**src/rtl/nand_rst_pkg.sv**
```systemverilog
// Shared definitions for the NAND PHY reset sequencer.
//   rst_state_t : sequencer state, encoded exactly as presented on state_o
//                 (0=WAIT, 1=RELEASE, 2=RUN, 3=SOFT).
//   cnt_width() : bit width needed to hold values 0..max_val inclusive.
package nand_rst_pkg;

  typedef enum logic [1:0] {
    ST_WAIT    = 2'd0,
    ST_RELEASE = 2'd1,
    ST_RUN     = 2'd2,
    ST_SOFT    = 2'd3
  } rst_state_t;

  function automatic int cnt_width(input int max_val);
    return (max_val < 1) ? 1 : $clog2(max_val + 1);
  endfunction

endpackage

```
**src/rtl/nand_sync2.sv**
```systemverilog
// Two-flop synchroniser for a single asynchronous level.
//   clk   : destination clock
//   rst_n : asynchronous active-low reset, both flops clear to 0
//   d     : asynchronous input level
//   q     : input level re-timed to clk, two cycles of latency
module nand_sync2 (
  input  logic clk,
  input  logic rst_n,
  input  logic d,
  output logic q
);

  logic meta_p0;
  logic sync_p1;

  always_ff @(posedge clk or negedge rst_n) begin
    if (!rst_n) begin
      meta_p0 <= 1'b0;
      sync_p1 <= 1'b0;
    end else begin
      // stage 0: may go metastable; stage 1: settled copy
      meta_p0 <= d;
      sync_p1 <= meta_p0;
    end
  end

  assign q = sync_p1;

endmodule

```
**src/rtl/nand_reset_sequencer.sv**
```systemverilog
// Reset sequencer for the NAND PHY. Waits until MMCM lock and IDELAYCTRL
// ready have been high together for STABLE_CYCLES cycles, then releases the
// per-bus active-low resets one by one, STAGGER_CYCLES apart. Each channel
// can then be soft-reset through a 4-phase req/ack handshake.
//   clk0         : single clock, rising edge
//   rstn0        : asynchronous active-low reset
//   pll_locked   : MMCM LOCKED (asynchronous)
//   idelay_rdy   : IDELAYCTRL RDY (asynchronous)
//   soft_rst_req : per-channel soft reset request (level)
//   soft_rst_ack : per-channel soft reset done (level)
//   ch_rstn      : per-channel active-low reset to the controllers
//   all_rdy      : every channel out of reset and no soft reset active
//   timeout_err  : sticky, WAIT lasted TIMEOUT_CYCLES cycles
//   state_o      : 0=WAIT 1=RELEASE 2=RUN 3=SOFT
module nand_reset_sequencer
  import nand_rst_pkg::*;
#(
  parameter int NUM_CH          = 4,
  parameter int STABLE_CYCLES   = 256,
  parameter int STAGGER_CYCLES  = 16,
  parameter int SOFT_RST_CYCLES = 32,
  parameter int TIMEOUT_CYCLES  = 65535
) (
  input  logic              clk0,
  input  logic              rstn0,
  input  logic              pll_locked,
  input  logic              idelay_rdy,
  input  logic [NUM_CH-1:0] soft_rst_req,
  output logic [NUM_CH-1:0] soft_rst_ack,
  output logic [NUM_CH-1:0] ch_rstn,
  output logic              all_rdy,
  output logic              timeout_err,
  output logic [1:0]        state_o
);

  localparam int CNT_MAX_SS = (STABLE_CYCLES > STAGGER_CYCLES) ? STABLE_CYCLES : STAGGER_CYCLES;
  localparam int CNT_MAX    = (CNT_MAX_SS > SOFT_RST_CYCLES) ? CNT_MAX_SS : SOFT_RST_CYCLES;
  localparam int CNT_W      = cnt_width(CNT_MAX);
  localparam int TMO_W      = cnt_width(TIMEOUT_CYCLES);
  localparam int IDX_W      = (NUM_CH > 1) ? $clog2(NUM_CH) : 1;

  // The shared counter runs 0..N-1 inside each phase; the terminal value
  // marks the edge on which that phase's action happens.
  localparam logic [CNT_W-1:0] STABLE_LAST  = CNT_W'(STABLE_CYCLES - 1);
  localparam logic [CNT_W-1:0] STAGGER_LAST = CNT_W'(STAGGER_CYCLES - 1);
  localparam logic [CNT_W-1:0] SOFT_LAST    = CNT_W'(SOFT_RST_CYCLES - 1);
  localparam logic [TMO_W-1:0] TMO_LAST     = TMO_W'(TIMEOUT_CYCLES - 1);
  localparam logic [TMO_W-1:0] TMO_MAX      = TMO_W'(TIMEOUT_CYCLES);
  localparam logic [IDX_W-1:0] LAST_IDX     = IDX_W'(NUM_CH - 1);

  logic lock_s;
  logic rdy_s;
  logic cond;

  rst_state_t        state, state_nxt;
  logic [CNT_W-1:0]  cnt, cnt_nxt;
  logic [TMO_W-1:0]  tmo_cnt, tmo_nxt;
  logic [IDX_W-1:0]  idx, idx_nxt;
  logic [NUM_CH-1:0] ch_nxt;
  logic [NUM_CH-1:0] ack_nxt;
  logic              rdy_nxt;
  logic              err_nxt;
  logic [NUM_CH-1:0] pending;
  logic [IDX_W-1:0]  sel;

  // input synchronisation
  nand_sync2 u_sync_lock (
    .clk   (clk0),
    .rst_n (rstn0),
    .d     (pll_locked),
    .q     (lock_s)
  );

  nand_sync2 u_sync_rdy (
    .clk   (clk0),
    .rst_n (rstn0),
    .d     (idelay_rdy),
    .q     (rdy_s)
  );

  assign cond = lock_s & rdy_s;

  // A request is pending until it has been acknowledged; a request left
  // high after its ack therefore never retriggers.
  assign pending = soft_rst_req & ~soft_rst_ack;

  always_comb begin
    sel = '0;
    for (int i = NUM_CH - 1; i >= 0; i--) begin
      if (pending[i]) sel = IDX_W'(i);
    end
  end

  // next-state and output decode
  always_comb begin
    state_nxt = state;
    cnt_nxt   = cnt;
    tmo_nxt   = tmo_cnt;
    idx_nxt   = idx;
    ch_nxt    = ch_rstn;
    ack_nxt   = soft_rst_ack & soft_rst_req;
    rdy_nxt   = all_rdy;
    err_nxt   = timeout_err;

    if (state == ST_WAIT) begin
      if (tmo_cnt != TMO_MAX) tmo_nxt = tmo_cnt + TMO_W'(1);
      if (tmo_cnt == TMO_LAST) err_nxt = 1'b1;

      if (!cond) begin
        cnt_nxt = '0;
      end else if (cnt == STABLE_LAST) begin
        cnt_nxt   = '0;
        tmo_nxt   = '0;
        ch_nxt[0] = 1'b1;
        if (NUM_CH == 1) begin
          state_nxt = ST_RUN;
          rdy_nxt   = 1'b1;
        end else begin
          state_nxt = ST_RELEASE;
          idx_nxt   = IDX_W'(1);
        end
      end else begin
        cnt_nxt = cnt + CNT_W'(1);
      end
    end else if (!cond) begin
      // Lost lock/ready: drop everything and start over, abandoning any
      // soft reset in flight.
      state_nxt = ST_WAIT;
      cnt_nxt   = '0;
      idx_nxt   = '0;
      ch_nxt    = '0;
      ack_nxt   = '0;
      rdy_nxt   = 1'b0;
    end else begin
      case (state)
        ST_RELEASE: begin
          if (cnt == STAGGER_LAST) begin
            cnt_nxt     = '0;
            ch_nxt[idx] = 1'b1;
            idx_nxt     = idx + IDX_W'(1);
            if (idx == LAST_IDX) begin
              state_nxt = ST_RUN;
              rdy_nxt   = 1'b1;
            end
          end else begin
            cnt_nxt = cnt + CNT_W'(1);
          end
        end
        ST_RUN: begin
          if (|pending) begin
            state_nxt   = ST_SOFT;
            cnt_nxt     = '0;
            idx_nxt     = sel;
            ch_nxt[sel] = 1'b0;
            rdy_nxt     = 1'b0;
          end
        end
        ST_SOFT: begin
          if (cnt == SOFT_LAST) begin
            state_nxt    = ST_RUN;
            cnt_nxt      = '0;
            ch_nxt[idx]  = 1'b1;
            ack_nxt[idx] = 1'b1;
            rdy_nxt      = 1'b1;
          end else begin
            cnt_nxt = cnt + CNT_W'(1);
          end
        end
        default: begin
          state_nxt = ST_WAIT;
        end
      endcase
    end
  end

  // state and output registers
  always_ff @(posedge clk0 or negedge rstn0) begin
    if (!rstn0) begin
      state        <= ST_WAIT;
      cnt          <= '0;
      tmo_cnt      <= '0;
      idx          <= '0;
      ch_rstn      <= '0;
      soft_rst_ack <= '0;
      all_rdy      <= 1'b0;
      timeout_err  <= 1'b0;
    end else begin
      state        <= state_nxt;
      cnt          <= cnt_nxt;
      tmo_cnt      <= tmo_nxt;
      idx          <= idx_nxt;
      ch_rstn      <= ch_nxt;
      soft_rst_ack <= ack_nxt;
      all_rdy      <= rdy_nxt;
      timeout_err  <= err_nxt;
    end
  end

  assign state_o = state;

endmodule
```
**config.mk**
```make
export PLATFORM = ihp-sg13g2
export DESIGN_NAME = nand_reset_sequencer
export DESIGN_NICKNAME = d
export VERILOG_FILES = /design/src/rtl/nand_rst_pkg.sv /design/src/rtl/nand_sync2.sv /design/src/rtl/nand_reset_sequencer.sv
export SDC_FILE = /design/constraint.sdc
export NUM_CORES = 1
export LEC_CHECK = 0
export ABC_AREA = 1
export ABC_CLOCK_PERIOD_IN_PS = 1700
export BUFFER_PORTS_ARGS = -buffer_cell sg13g2_buf_4
export CAP_MARGIN = 20
export CORE_UTILIZATION = 55
export CTS_CLUSTER_SIZE = 4
export DETAILED_ROUTE_END_ITERATION = 7
export PLACE_DENSITY = 0.78
export SETUP_SLACK_MARGIN = 0.1
export SYNTH_ARGS = -nofsm -noshare
export SYNTH_HDL_FRONTEND = slang
export SYNTH_HIERARCHICAL = 1
export SYNTH_SLANG_ARGS = --single-unit
```
**constraint.sdc**
```tcl
create_clock -name clk0 -period 1.7 [get_ports clk0]
set_clock_uncertainty 0.05 [all_clocks]
set_input_delay 0.085 -clock clk0 [delete_from_list [all_inputs] [get_ports clk0]]
set_output_delay 0.085 -clock clk0 [all_outputs]
set_load 0.02 [all_outputs]
```
==> metrics, run 1 <==
starting density of the core around three fifths; top cells by area, synth dfrbpq_1 (50%), nand2_1 (8.8%), o21ai_1 (8.7%); most frequent cells in the layout nand2_1 (51), inv_1 (49), dfrbpq_1 (43), o21ai_1 (40), buf_4 (28); share of layout cells above drive strength 1 between 10% and 20%; IO Count 20; core box area 0.00722 mm²; layout overhead on the synthesized area 15.4%; Hold Vio Cnt, Final 0; Period minus WS final about 1.5 ns; CTS tree built; H-tree levels 3; Hold Path Cell Cnt 0; arrival time worst endpoint roughly 1.5 ns; Post-Layout Cell Count 347; highest net fanout along the worst path 5; CTS root buf buf_4; worst hold path type flop to flop; Die W 122 µm; Distinct cells, synth 27; total die area ~0.015 mm²; Worst EP required around 1.7 ns; CP Capture Type flop; initial antenna violation count 0; Multi-input gate area 0.00181 mm²; Hold Path Origin u_sync_lock/meta_p0$_DFF_PN0_; Final Cycle Share between 80% and 90%; Synthesized Nets just over 300; WL/cell between 15 and 20 µm; tap cells 0; remaining antenna violation count after routing 0; nets about 350; Yosys warnings 5; CTS Buf Count 9; row cnt 22; final setup margin about 0.2 ns; GRT Util Overall between 6 and 7%; Slew HR between 80% and 90%; worst skew pair latency around 0.22 ns; DP Wirelength roughly 5200 µm; Total Wirelength between 6000 and 7000 µm; Post-Syn Area per Cell about 14 µm²; CTS clk-pin slew, worst paths 0.04 ns; Seq. cell area around 0.0021 mm²; # port buffers 19; vias in the first global route 2073; total power roughly 1.9 mW; placer congestion estimate roughly 0.47; global-route wire length before repair between 10000 and 15000 µm; via density per instance 6.01; max-fanout violation count 0; commonest non-fill, non-tap cell in the layout nand2_1; Layout fillers around 370; sequential cell area fraction in the yosys report around 50%; Longest Clk Path Bufs 2; Setup crit start kind flop; Fmax achieved 669 MHz; worst slack, placed ~0.18 ns; iteration count of the initial detailed-routing pass 4; Placed Cells 325; RSZ-0062 raised after global routing yes; # Max-Cap Violations 0; Critical R2R Capture tmo_cnt[15]$_DFFE_PN0P_; gr ovfl total 0; Tightest Pin Transition around 0.3 ns; Setup CP Type flop to flop; pin count of the biggest net entering global routing 9; setup TNS 0 ns; Max IR drop VDD 0.00487 V; power per standard cell area ~390 mW/mm²; post-synth top area share between 50% and 60%; status complete, no violations; leakage about 170 nW; Synth area leader dfrbpq_1; vias post-DR between 2000 and 2500; Cell Area, Synth 0.00419 mm²; # DRC 0; CTS sink count between 40 and 50; Reg2Reg Launch Point tmo_cnt[1]$_DFFE_PN0P_; starting DRC count in detailed routing 132; Die Y 122 µm; setup violators final 0; reg-to-reg slack, setup between 0.2 and 0.25 ns; Worst Hold Path EP u_sync_lock/q$_DFF_PN0_; diode count 0; R2R cell count 9; number of synthesized register bits between 40 and 50; Cells after Synth between 200 and 300; Pins Over Slew Limit 0
-- sequential cells by signal, indices dropped and copies added (netlist names), 2 cells and up --
register / cells
ch_rstn: 4
cnt: 9
idx: 2
soft_rst_ack: 4
state_o: 2
tmo_cnt: 16
-- synthesized netlist by cell type --
library cell / instances
nor2_1: 24
xnor2_1: 4
o21ai_1: 40
buf_1: 2
nand2b_1: 7
nor4_1: 2
inv_4: 1
a21oi_1: 21
and2_1: 1
inv_1: 44
nor2_2: 1
a21o_1: 3
a221oi_1: 2
nand3_1: 16
buf_8: 1
nand4_1: 5
inv_2: 1
nor3_1: 6
a22oi_1: 5
nand2_2: 4
dfrbpq_1: 43
nor2b_1: 5
nand2_1: 51
or2_1: 1
nand3b_1: 1
nor3_2: 2
and3_1: 1
-- layer usage --
metal	GRT usage (%)	vias to the layer above	wire, µm
Metal1	-	1109	-
Metal4	0	2	218
Metal3	10.9	54	3010
Metal2	16.2	920	3660
Metal5	0	-	2
-- how the worst max path moves through the flow --
stage	cells past startpoint	end	slack [ns]	from
after floorplan	9	cnt[3]$_DFFE_PN0P_	0.43	state_o[1]$_DFFE_PN0P_
after global placement	9	tmo_cnt[15]$_DFFE_PN0P_	0.23	tmo_cnt[1]$_DFFE_PN0P_
after detailed placement	9	tmo_cnt[15]$_DFFE_PN0P_	0.18	tmo_cnt[1]$_DFFE_PN0P_
after CTS	9	tmo_cnt[15]$_DFFE_PN0P_	0.16	tmo_cnt[1]$_DFFE_PN0P_
after global routing	9	tmo_cnt[15]$_DFFE_PN0P_	0.03	tmo_cnt[1]$_DFFE_PN0P_
final	9	tmo_cnt[15]$_DFFE_PN0P_	0.20	tmo_cnt[1]$_DFFE_PN0P_
-- per-stage QoR --
stage / hold slack [ns] / instance area [µm²] / util (%)
2_1_floorplan: 0.0672 / 4190 / -
3_3_place_gp: 0.127 / 4550 / 62.9
3_5_place_dp: 0.128 / 4550 / 62.9
4_1_cts: 0.146 / 4820 / 66.7
5_1_grt: 0.151 / 4840 / 67.0
6_report: 0.146 / 4840 / 67.0
-- worst max-delay path, cell delays in order (launching register included) --
cell and delay, ns:
dfrbpq_1 0.23, nand3_1 0.18, nor2_2 0.15, nand2_1 0.15, nor2_1 0.15, nand3_1 0.16, nand2b_1 0.12, nand2_1 0.04
nand3_1 0.07, o21ai_1 0.05
-- where the power goes --
group          internal (mW)  switching, mW
clock network          0.203          0.220
registers               1.37        0.00592
logic                 0.0326         0.0426
total                   1.61          0.269
-- kinds of logic (layout without fill, tap and decap cells) --
kind of cell	after synthesis	count (layout)	share of synthesized area, %
buffers and inverters	49	102	7.05
xor gates and xnor gates	4	4	1.38
DFF	43	43	50.2
AOI/OAI and AO/OA	71	71	16.1
and+or+nand+nor	127	127	25.3
-- area by class of cell --
cell class / count / share of cell area (%)
clock buffers: 9 / 2.70
clock inverters: 5 / 0.562
inverters: 46 / 5.32
multi-input cells: 202 / 37.3
flip-flops and latches: 43 / 43.5
repair buffers: 42 / 10.6
-- timing repair --
| item | CTS | global route |
|---|---|---|
| endpoints found under the setup margin | 0 | 13 |
| setup buffers | 0 | 1 |
| gates resized for setup | 0 | 3 |
| hold buffers | 7 | 0 |
| hold endpoints to repair | 9 | 0 |
Note: power is estimated with default switching activity, not from simulation.
==> run 2: changes to the inputs <==
--- a/config.mk
+++ b/config.mk
@@ -16,5 +16,4 @@
 export SETUP_SLACK_MARGIN = 0.1
 export SYNTH_ARGS = -nofsm -noshare
 export SYNTH_HDL_FRONTEND = slang
-export SYNTH_HIERARCHICAL = 1
 export SYNTH_SLANG_ARGS = --single-unit
==> constraint.sdc (replaced) <==
create_clock -name clk0 -period 1.7 [get_ports clk0]
set_clock_uncertainty 0.05 [all_clocks]
set_input_delay 0.34 -clock clk0 [delete_from_list [all_inputs] [get_ports clk0]]
set_output_delay 0.34 -clock clk0 [all_outputs]
set_load 0.02 [all_outputs]
==> run 2 against run 1 <==
  * Worst setup slack better by 0.086 ns
  * Via count is 1.1% lower
  * Clock power hardly changed
  * Worst hold slack worse by 0.0020 ns
  * Die area is 0.49% higher
  * Area after synthesis is 0.69% higher
  * Sequential share of layout area is 1.0 points higher
  * Sequential cell count stayed put
  * Cell area is 2.3% lower
  * Register-to-register slack better by 0.09 ns
  * Combinational power is 15% lower
  * Critical endpoint is now tmo_cnt[0]$_DFFE_PN0P_
  * Largest cell class unchanged
  * Largest power group unchanged
==> metrics, run 2 <==
status complete, no violations; worst hold path type flop to flop; Pint 1.60 mW (-0.52%); Period minus WS final 1.41 ns (-0.0857 ns); CP Capture Type flop; core box area 0.00726 mm² (+0.55%); sequential cell area fraction in the yosys report 49.9% (-0.34 points); Synth area leader dfrbpq_1; Placed Cells 325 (unchanged); Largest Register tmo_cnt; CTS Buf Count 9 (unchanged); nets 345 (-2.0%); # Max-Cap Violations 0 (unchanged); RSZ-0062 raised after global routing no; Max IR drop VDD 0.00242 V (-50%); total die area 0.0150 mm² (+0.49%); WL/cell 20.1 µm (+1.4%); commonest non-fill, non-tap cell in the layout nand2_1; tap cells 0 (unchanged); number of synthesized register bits 43 (unchanged); Post-Syn Area per Cell 14.2 µm² (-0.33%); Yosys warnings 1 (-4); Die W 123 µm (+0.25%); CTS tree built; CTS clk-pin slew, worst paths 0.04 ns (about the same); remaining antenna violation count after routing 0 (unchanged); Longest Clk Path Bufs 2 (unchanged); DP Wirelength 5360 µm (+3.9%); iteration count of the initial detailed-routing pass 5 (+1); vias post-DR 2062 (-1.1%); main flop type after synthesis dfrbpq_1; arrival time worst endpoint 1.45 ns (-0.08 ns); initial antenna violation count 0 (unchanged); Setup crit start kind flop; clock network power share 22.8% (+0.2 points); max reg flops 16 (unchanged); diode count 0 (unchanged); leakage 178 nW (+2.8%); proportion of power drawn by combinational gates 3.4% (-0.6 points); Pins Over Slew Limit 0 (unchanged); final design utilization 65.1% (-1.9 points); setup TNS 0 ns (unchanged); global-route wire length before repair 11700 µm (+4.1%); Cell Area, Synth 0.00422 mm² (+0.69%); wire length on Metal2 3760 µm (+2.9%); worst skew pair latency 0.23 ns (about the same); IO Count 20 (unchanged); Slew HR 88.8% (+0.45 points); Placement Cell Area 0.00455 mm² (+0.20%); Post-Layout Inst Area 0.00473 mm² (-2.3%); CTS sink count 43 (unchanged); post-synth top area share 49.9% (-0.34 points); max-fanout violation count 0 (unchanged); GRT Util Overall 6.72% (+0.11 points); highest net fanout along the worst path 7 (+2); count leader, synth nand2_1; total power 1.87 mW (-0.54%); Tightest Pin Transition 0.281 ns (-0.0112 ns); starting DRC count in detailed routing 151 (+14%); Cells after Synth 297 (+1.0%); pin count of the biggest net entering global routing 9 (unchanged); Setup CP Type flop to flop; Commonest cells post-synth nand2_1 (53), inv_1 (44), dfrbpq_1 (43), o21ai_1 (39), nor2_1 (25); starting density of the core 58.1% (+0.081 points); Fmax achieved 710 MHz (+6.1%); top cells by area, synth dfrbpq_1 (50%), nand2_1 (9.1%), o21ai_1 (8.4%); Largest regs tmo_cnt x16, cnt x9; gr ovfl total 0 (unchanged); most frequent cells in the layout nand2_1 (53), inv_1 (49), dfrbpq_1 (43), o21ai_1 (39), buf_4 (28); Hold Vio Cnt, Final 0 (unchanged); placer congestion estimate 0.475 (about the same); H-tree levels 3 (unchanged); Worst EP required 1.74 ns (about the same); Metal4 routed WL 171 µm (-22%); Final Cycle Share 82.9% (-5.0 points); vias in the first global route 2027 (-2.2%); Post-Layout Cell Count 340 (-2.0%); hold_buf cts 0 (-7); via density per instance 6.06 (+0.93%); CTS root buf buf_4; # DRC 0 (unchanged); switch share 14.3% (-0.019 points); layout overhead on the synthesized area 12.0%; Psw 0.267 mW (-0.67%); setup violators final 0 (unchanged); Distinct cells, synth 27 (unchanged); # port buffers 19 (unchanged); Total Wirelength 6850 µm (-0.61%); sequential share of power 73.8% (+0.4 points); share of layout cells above drive strength 1 13.2% (+1.1 points); routed wl Metal3 2920 µm (-3.2%); power per standard cell area 394 mW/mm² (+1.8%); Die Y 123 µm (+0.25%); row cnt 22 (unchanged); Synthesized Nets 305 (+0.99%)
-- run 2: changes by cell type in the layout (fill, tap and decap cells not counted), moves of 3 or more --
cell           change
a21oi_1            -3
buf_1              -3
dlygate4sd3_1      -7
nand3_1            +6
nor2b_1            -3
-- run 2: critical path, cell delays in order, from the launching register on --
cell and delay, ns:
dfrbpq_1 0.21, nand4_1 0.12, inv_1 0.09, nand3_1 0.19, inv_1 0.08, nand3_1 0.16
nor2_2 0.21, o21ai_1 0.10, o21ai_1 0.05
-- run 2: cell families (layout without fill, tap and decap cells) --
family | count (synthesis) | in the layout | share of synthesized area [%]
AND/OR/NAND/NOR | 132 | 132 | 26.1
XOR/XNOR | 5 | 5 | 1.72
multiplexers | 1 | 1 | 0.430
buffers and inverters | 50 | 93 | 7.17
flip-flops | 43 | 43 | 49.9
AO/OA/AOI/OAI | 66 | 66 | 14.7
-- run 2: final timing paths --
path                                                endpoint                          start  depth (start not counted)  slack (ns)
worst max-delay path                  tmo_cnt[0]$_DFFE_PN0P_         tmo_cnt[8]$_DFFE_PN0P_                          8        0.29
worst min-delay path                 u_sync_lock.q$_DFF_PN0_  u_sync_lock.meta_p0$_DFF_PN0_                          0        0.14
worst max register to register        tmo_cnt[0]$_DFFE_PN0P_         tmo_cnt[8]$_DFFE_PN0P_                          8        0.29
worst min register to register       u_sync_lock.q$_DFF_PN0_  u_sync_lock.meta_p0$_DFF_PN0_                          0        0.14
max in group asynchronous                 cnt[2]$_DFFE_PN0P_                          rstn0                          3        0.91
min in group asynchronous       u_sync_rdy.meta_p0$_DFF_PN0_                          rstn0                          1        0.28
-- run 2: cell type report --
class / count / area, µm²
inverter: 47 / 265
clock buffer: 9 / 131
multi-input combinational: 204 / 1830
clock inverter: 5 / 27.2
sequential: 43 / 2110
fill: 391 / 2530
timing repair buffer: 32 / 376
-- run 2: what timing repair did --
action                     CTS  global route
resized for setup            0             1
setup buffers                0             1
setup endpoints to repair    0             8
-- run 2: per-stage QoR --
step                hold slack [ns]  setup WS, ns
floorplan                     0.134         0.432
global placement              0.135         0.262
detailed placement            0.134         0.252
CTS                           0.132         0.260
global route                  0.111         0.147
finish                        0.144         0.291
-- run 2: metal layers --
metal	share of wire [%]	global-route usage, %
Metal3	43	10.1
Metal5	0	0
Metal4	2.5	0
Metal2	55	17.7
-- run 2: power groups by stage --
| stage | clock (mW) | sequential [mW] | combinational (mW) |
|---|---|---|---|
| 2_1_floorplan | 0 | 1.39 | 0.0305 |
| 4_1_cts | 0.445 | 1.38 | 0.0649 |
| 6_report | 0.425 | 1.38 | 0.0641 |
| 5_1_grt | 0.486 | 1.37 | 0.0736 |
| 3_3_place_gp | 0 | 1.39 | 0.0619 |
| 3_5_place_dp | 0 | 1.39 | 0.0648 |
==> run 3: changes to the inputs <==
--- a/config.mk
+++ b/config.mk
@@ -6,13 +6,13 @@
 export NUM_CORES = 1
 export LEC_CHECK = 0
 export ABC_AREA = 1
-export ABC_CLOCK_PERIOD_IN_PS = 1700
+export ABC_CLOCK_PERIOD_IN_PS = 1250
 export BUFFER_PORTS_ARGS = -buffer_cell sg13g2_buf_4
 export CAP_MARGIN = 20
-export CORE_UTILIZATION = 55
+export CORE_UTILIZATION = 53
 export CTS_CLUSTER_SIZE = 4
 export DETAILED_ROUTE_END_ITERATION = 7
-export PLACE_DENSITY = 0.78
+export PLACE_DENSITY = 0.79
 export SETUP_SLACK_MARGIN = 0.1
 export SYNTH_ARGS = -nofsm -noshare
 export SYNTH_HDL_FRONTEND = slang
==> constraint.sdc (replaced) <==
create_clock -name clk0 -period 1.25 [get_ports clk0]
set_clock_uncertainty 0.05 [all_clocks]
set_input_delay 0.25 -clock clk0 [delete_from_list [all_inputs] [get_ports clk0]]
set_output_delay 0.25 -clock clk0 [all_outputs]
set_load 0.02 [all_outputs]
==> run 3 against run 2 <==
  * Cell area is 12% higher
  * Register-to-register slack worse by 0.28 ns
  * Critical endpoint is now state_o[1]$_DFFE_PN0P_
  * First-iteration DRC count is 0.66% higher
  * Sequential power is 36% higher
  * Fmax is 14% higher
  * Sequential cell count stayed put
  * Die area is 2.7% higher
  * Sequential share of layout area is 4.6 points lower
  * Utilization is 3.5 points higher
==> metrics, run 3 (synthesized netlist as in run 2, its figures left out) <==
starting density of the core 54.7% (-3.4 points); Post-Layout Inst Area 0.00530 mm² (+12%); arrival time worst endpoint 1.29 ns (-0.16 ns); WL/cell 19.9 µm (-1.4%); Fmax achieved 807 MHz (+14%); Die W 124 µm (+1.3%); iteration count of the initial detailed-routing pass 4 (-1); proportion of power drawn by combinational gates 3.8% (+0.4 points); CTS sink count 43 (unchanged); commonest non-fill, non-tap cell in the layout buf_1; core box area 0.00772 mm² (+6.3%); row cnt 23 (+4.5%); DP Wirelength 5870 µm (+9.5%); sequential share of power 73.5% (-0.3 points); initial antenna violation count 0 (unchanged); Slew HR 91.2% (+2.4 points); clock network power share 22.7% (about the same); H-tree levels 3 (unchanged); GRT Util Overall 7.19% (+0.47 points); leakage 181 nW (+1.8%); Tightest Pin Transition 0.222 ns (-0.0596 ns); most frequent cells in the layout buf_1 (51), nand2_1 (48), inv_1 (45), o21ai_1 (39), dfrbpq_1 (38); vias in the first global route 2295 (+13%); worst hold path type primary input to flop; # DRC 0 (unchanged); Final Cycle Share 99.1% (+16 points); CTS Buf Count 9 (unchanged); # port buffers 19 (unchanged); share of layout cells above drive strength 1 21.1% (+7.8 points); pin count of the biggest net entering global routing 9 (unchanged); Placement Cell Area 0.00485 mm² (+6.4%); CP Capture Type flop; power per standard cell area 483 mW/mm² (+22%); remaining antenna violation count after routing 0 (unchanged); global-route wire length before repair 13000 µm (+12%); IO Count 20 (unchanged); gr ovfl total 0 (unchanged); Worst EP required 1.31 ns (-0.43 ns); CTS root buf buf_4; Period minus WS final 1.24 ns (-0.170 ns); Pint 2.18 mW (+37%); WHS 0.0587 ns (-0.0853 ns); setup violators final 0 (unchanged); starting DRC count in detailed routing 152 (+0.66%); status complete, no violations; CTS clk-pin slew, worst paths 0.05 ns (about the same); max-fanout violation count 0 (unchanged); final design utilization 68.6% (+3.5 points); Psw 0.374 mW (+40%); RSZ-0062 raised after global routing yes; Total Wirelength 7820 µm (+14%); layout overhead on the synthesized area 25.4%; via density per instance 5.76 (-5.1%); Largest Register tmo_cnt; Largest regs tmo_cnt x16, cnt x9; placer congestion estimate 0.448 (-5.7%); Pins Over Slew Limit 0 (unchanged); diode count 0 (unchanged); Die Y 124 µm (+1.3%); vias post-DR 2268 (+10%); # Max-Cap Violations 0 (unchanged); Longest Clk Path Bufs 2 (unchanged); highest net fanout along the worst path 6 (-1); Setup crit start kind flop; Placed Cells 361 (+11%); Post-Layout Cell Count 394 (+16%); Setup CP Type flop to flop; max reg flops 16 (unchanged); Layout fillers 377 (-3.6%); worst skew pair latency 0.22 ns (about the same); nets 399 (+16%); Max IR drop VDD 0.00642 V (+170%); total die area 0.0154 mm² (+2.7%); CTS tree built; tap cells 0 (unchanged); Hold Vio Cnt, Final 0 (unchanged); switch share 14.6% (+0.31 points)
==> run 3: cell count changes in the layout (fill, tap and decap cells not counted), moves of 3 or more <==
cell      delta
a21oi_1      -4
a21oi_2      +4
buf_1       +41
dfrbpq_2     +5
nand2_2      +5
inv_2        +3
nor2_1       -5
buf_2        +7
nand2_1      -5
inv_1        -4
nor2_2       +5
dfrbpq_1     -5
buf_8        +3
buf_4        +3
==> run 3: critical path, stage by stage (launching register included) <==
cell	delay, ns
dfrbpq_2	0.20
nand2_2	0.07
nor2_2	0.08
nand2_2	0.08
nor2_2	0.07
nand2_2	0.06
nand2_1	0.04
nand3_1	0.10
buf_2	0.12
inv_4	0.04
nand3_1	0.10
nand2_1	0.06
nand2_1	0.05
==> run 3: stage by stage <==
stage	power, mW	setup slack, ns	TNS, ns
floorplan	1.94	0.0239	0
detailed placement	1.99	-0.00967	-0.0169
CTS	2.57	0.0211	0
global placement	1.98	0.0102	0
finish	2.56	0.0109	0
global route	2.64	-0.115	-1.94
==> run 3: repair_timing <==
action | CTS | global route
gates resized for setup | 17 | 20
gates cloned | 0 | 0
setup endpoints to repair | 26 | 39
setup buffers | 8 | 11
hold buffers | 0 | 0
pin swaps | 3 | 9
==> run 3: power by group through the flow <==
stage	clock network [mW]	registers (mW)	logic (mW)
global route	0.648	1.88	0.110
floorplan	0	1.90	0.0417
CTS	0.599	1.88	0.0948
detailed placement	0	1.90	0.0912
finish	0.581	1.88	0.0975
global placement	0	1.89	0.0890
==> run 3: layout make-up <==
cell class | count | area [µm²] | share of cell area, %
flip-flops and latches | 43 | 2120 | 39.9
multi-input cells | 204 | 1900 | 35.8
repair buffers | 86 | 851 | 16.1
inverters | 47 | 276 | 5.21
clock buffers | 9 | 131 | 2.47
clock inverters | 5 | 27.2 | 0.514
==> run 3: final timing paths <==
path	start	to	slack, ns	cells past startpoint
worst max-delay path	cnt[0]$_DFFE_PN0P_	state_o[1]$_DFFE_PN0P_	0.01	12
worst max register to register	cnt[0]$_DFFE_PN0P_	state_o[1]$_DFFE_PN0P_	0.01	12
worst min register to register	u_sync_lock.meta_p0$_DFF_PN0_	u_sync_lock.q$_DFF_PN0_	0.16	0
max in group asynchronous	rstn0	tmo_cnt[13]$_DFFE_PN0P_	0.64	3
min in group asynchronous	rstn0	soft_rst_ack[3]$_DFF_PN0_	0.17	1
worst min-delay path	pll_locked	u_sync_lock.meta_p0$_DFF_PN0_	0.06	1
==> run 3: layer usage <==
| layer | part of all wire, % | track usage [%] | vias to the layer above | wire length, µm |
|---|---|---|---|---|
| Metal5 | 0.56 | 0 | - | 44 |
| Metal3 | 37 | 10.2 | 79 | 2890 |
| Metal4 | 5.4 | 0 | 4 | 420 |
| Metal2 | 57 | 19.8 | 979 | 4460 |
| Metal1 | - | - | 1206 | - |
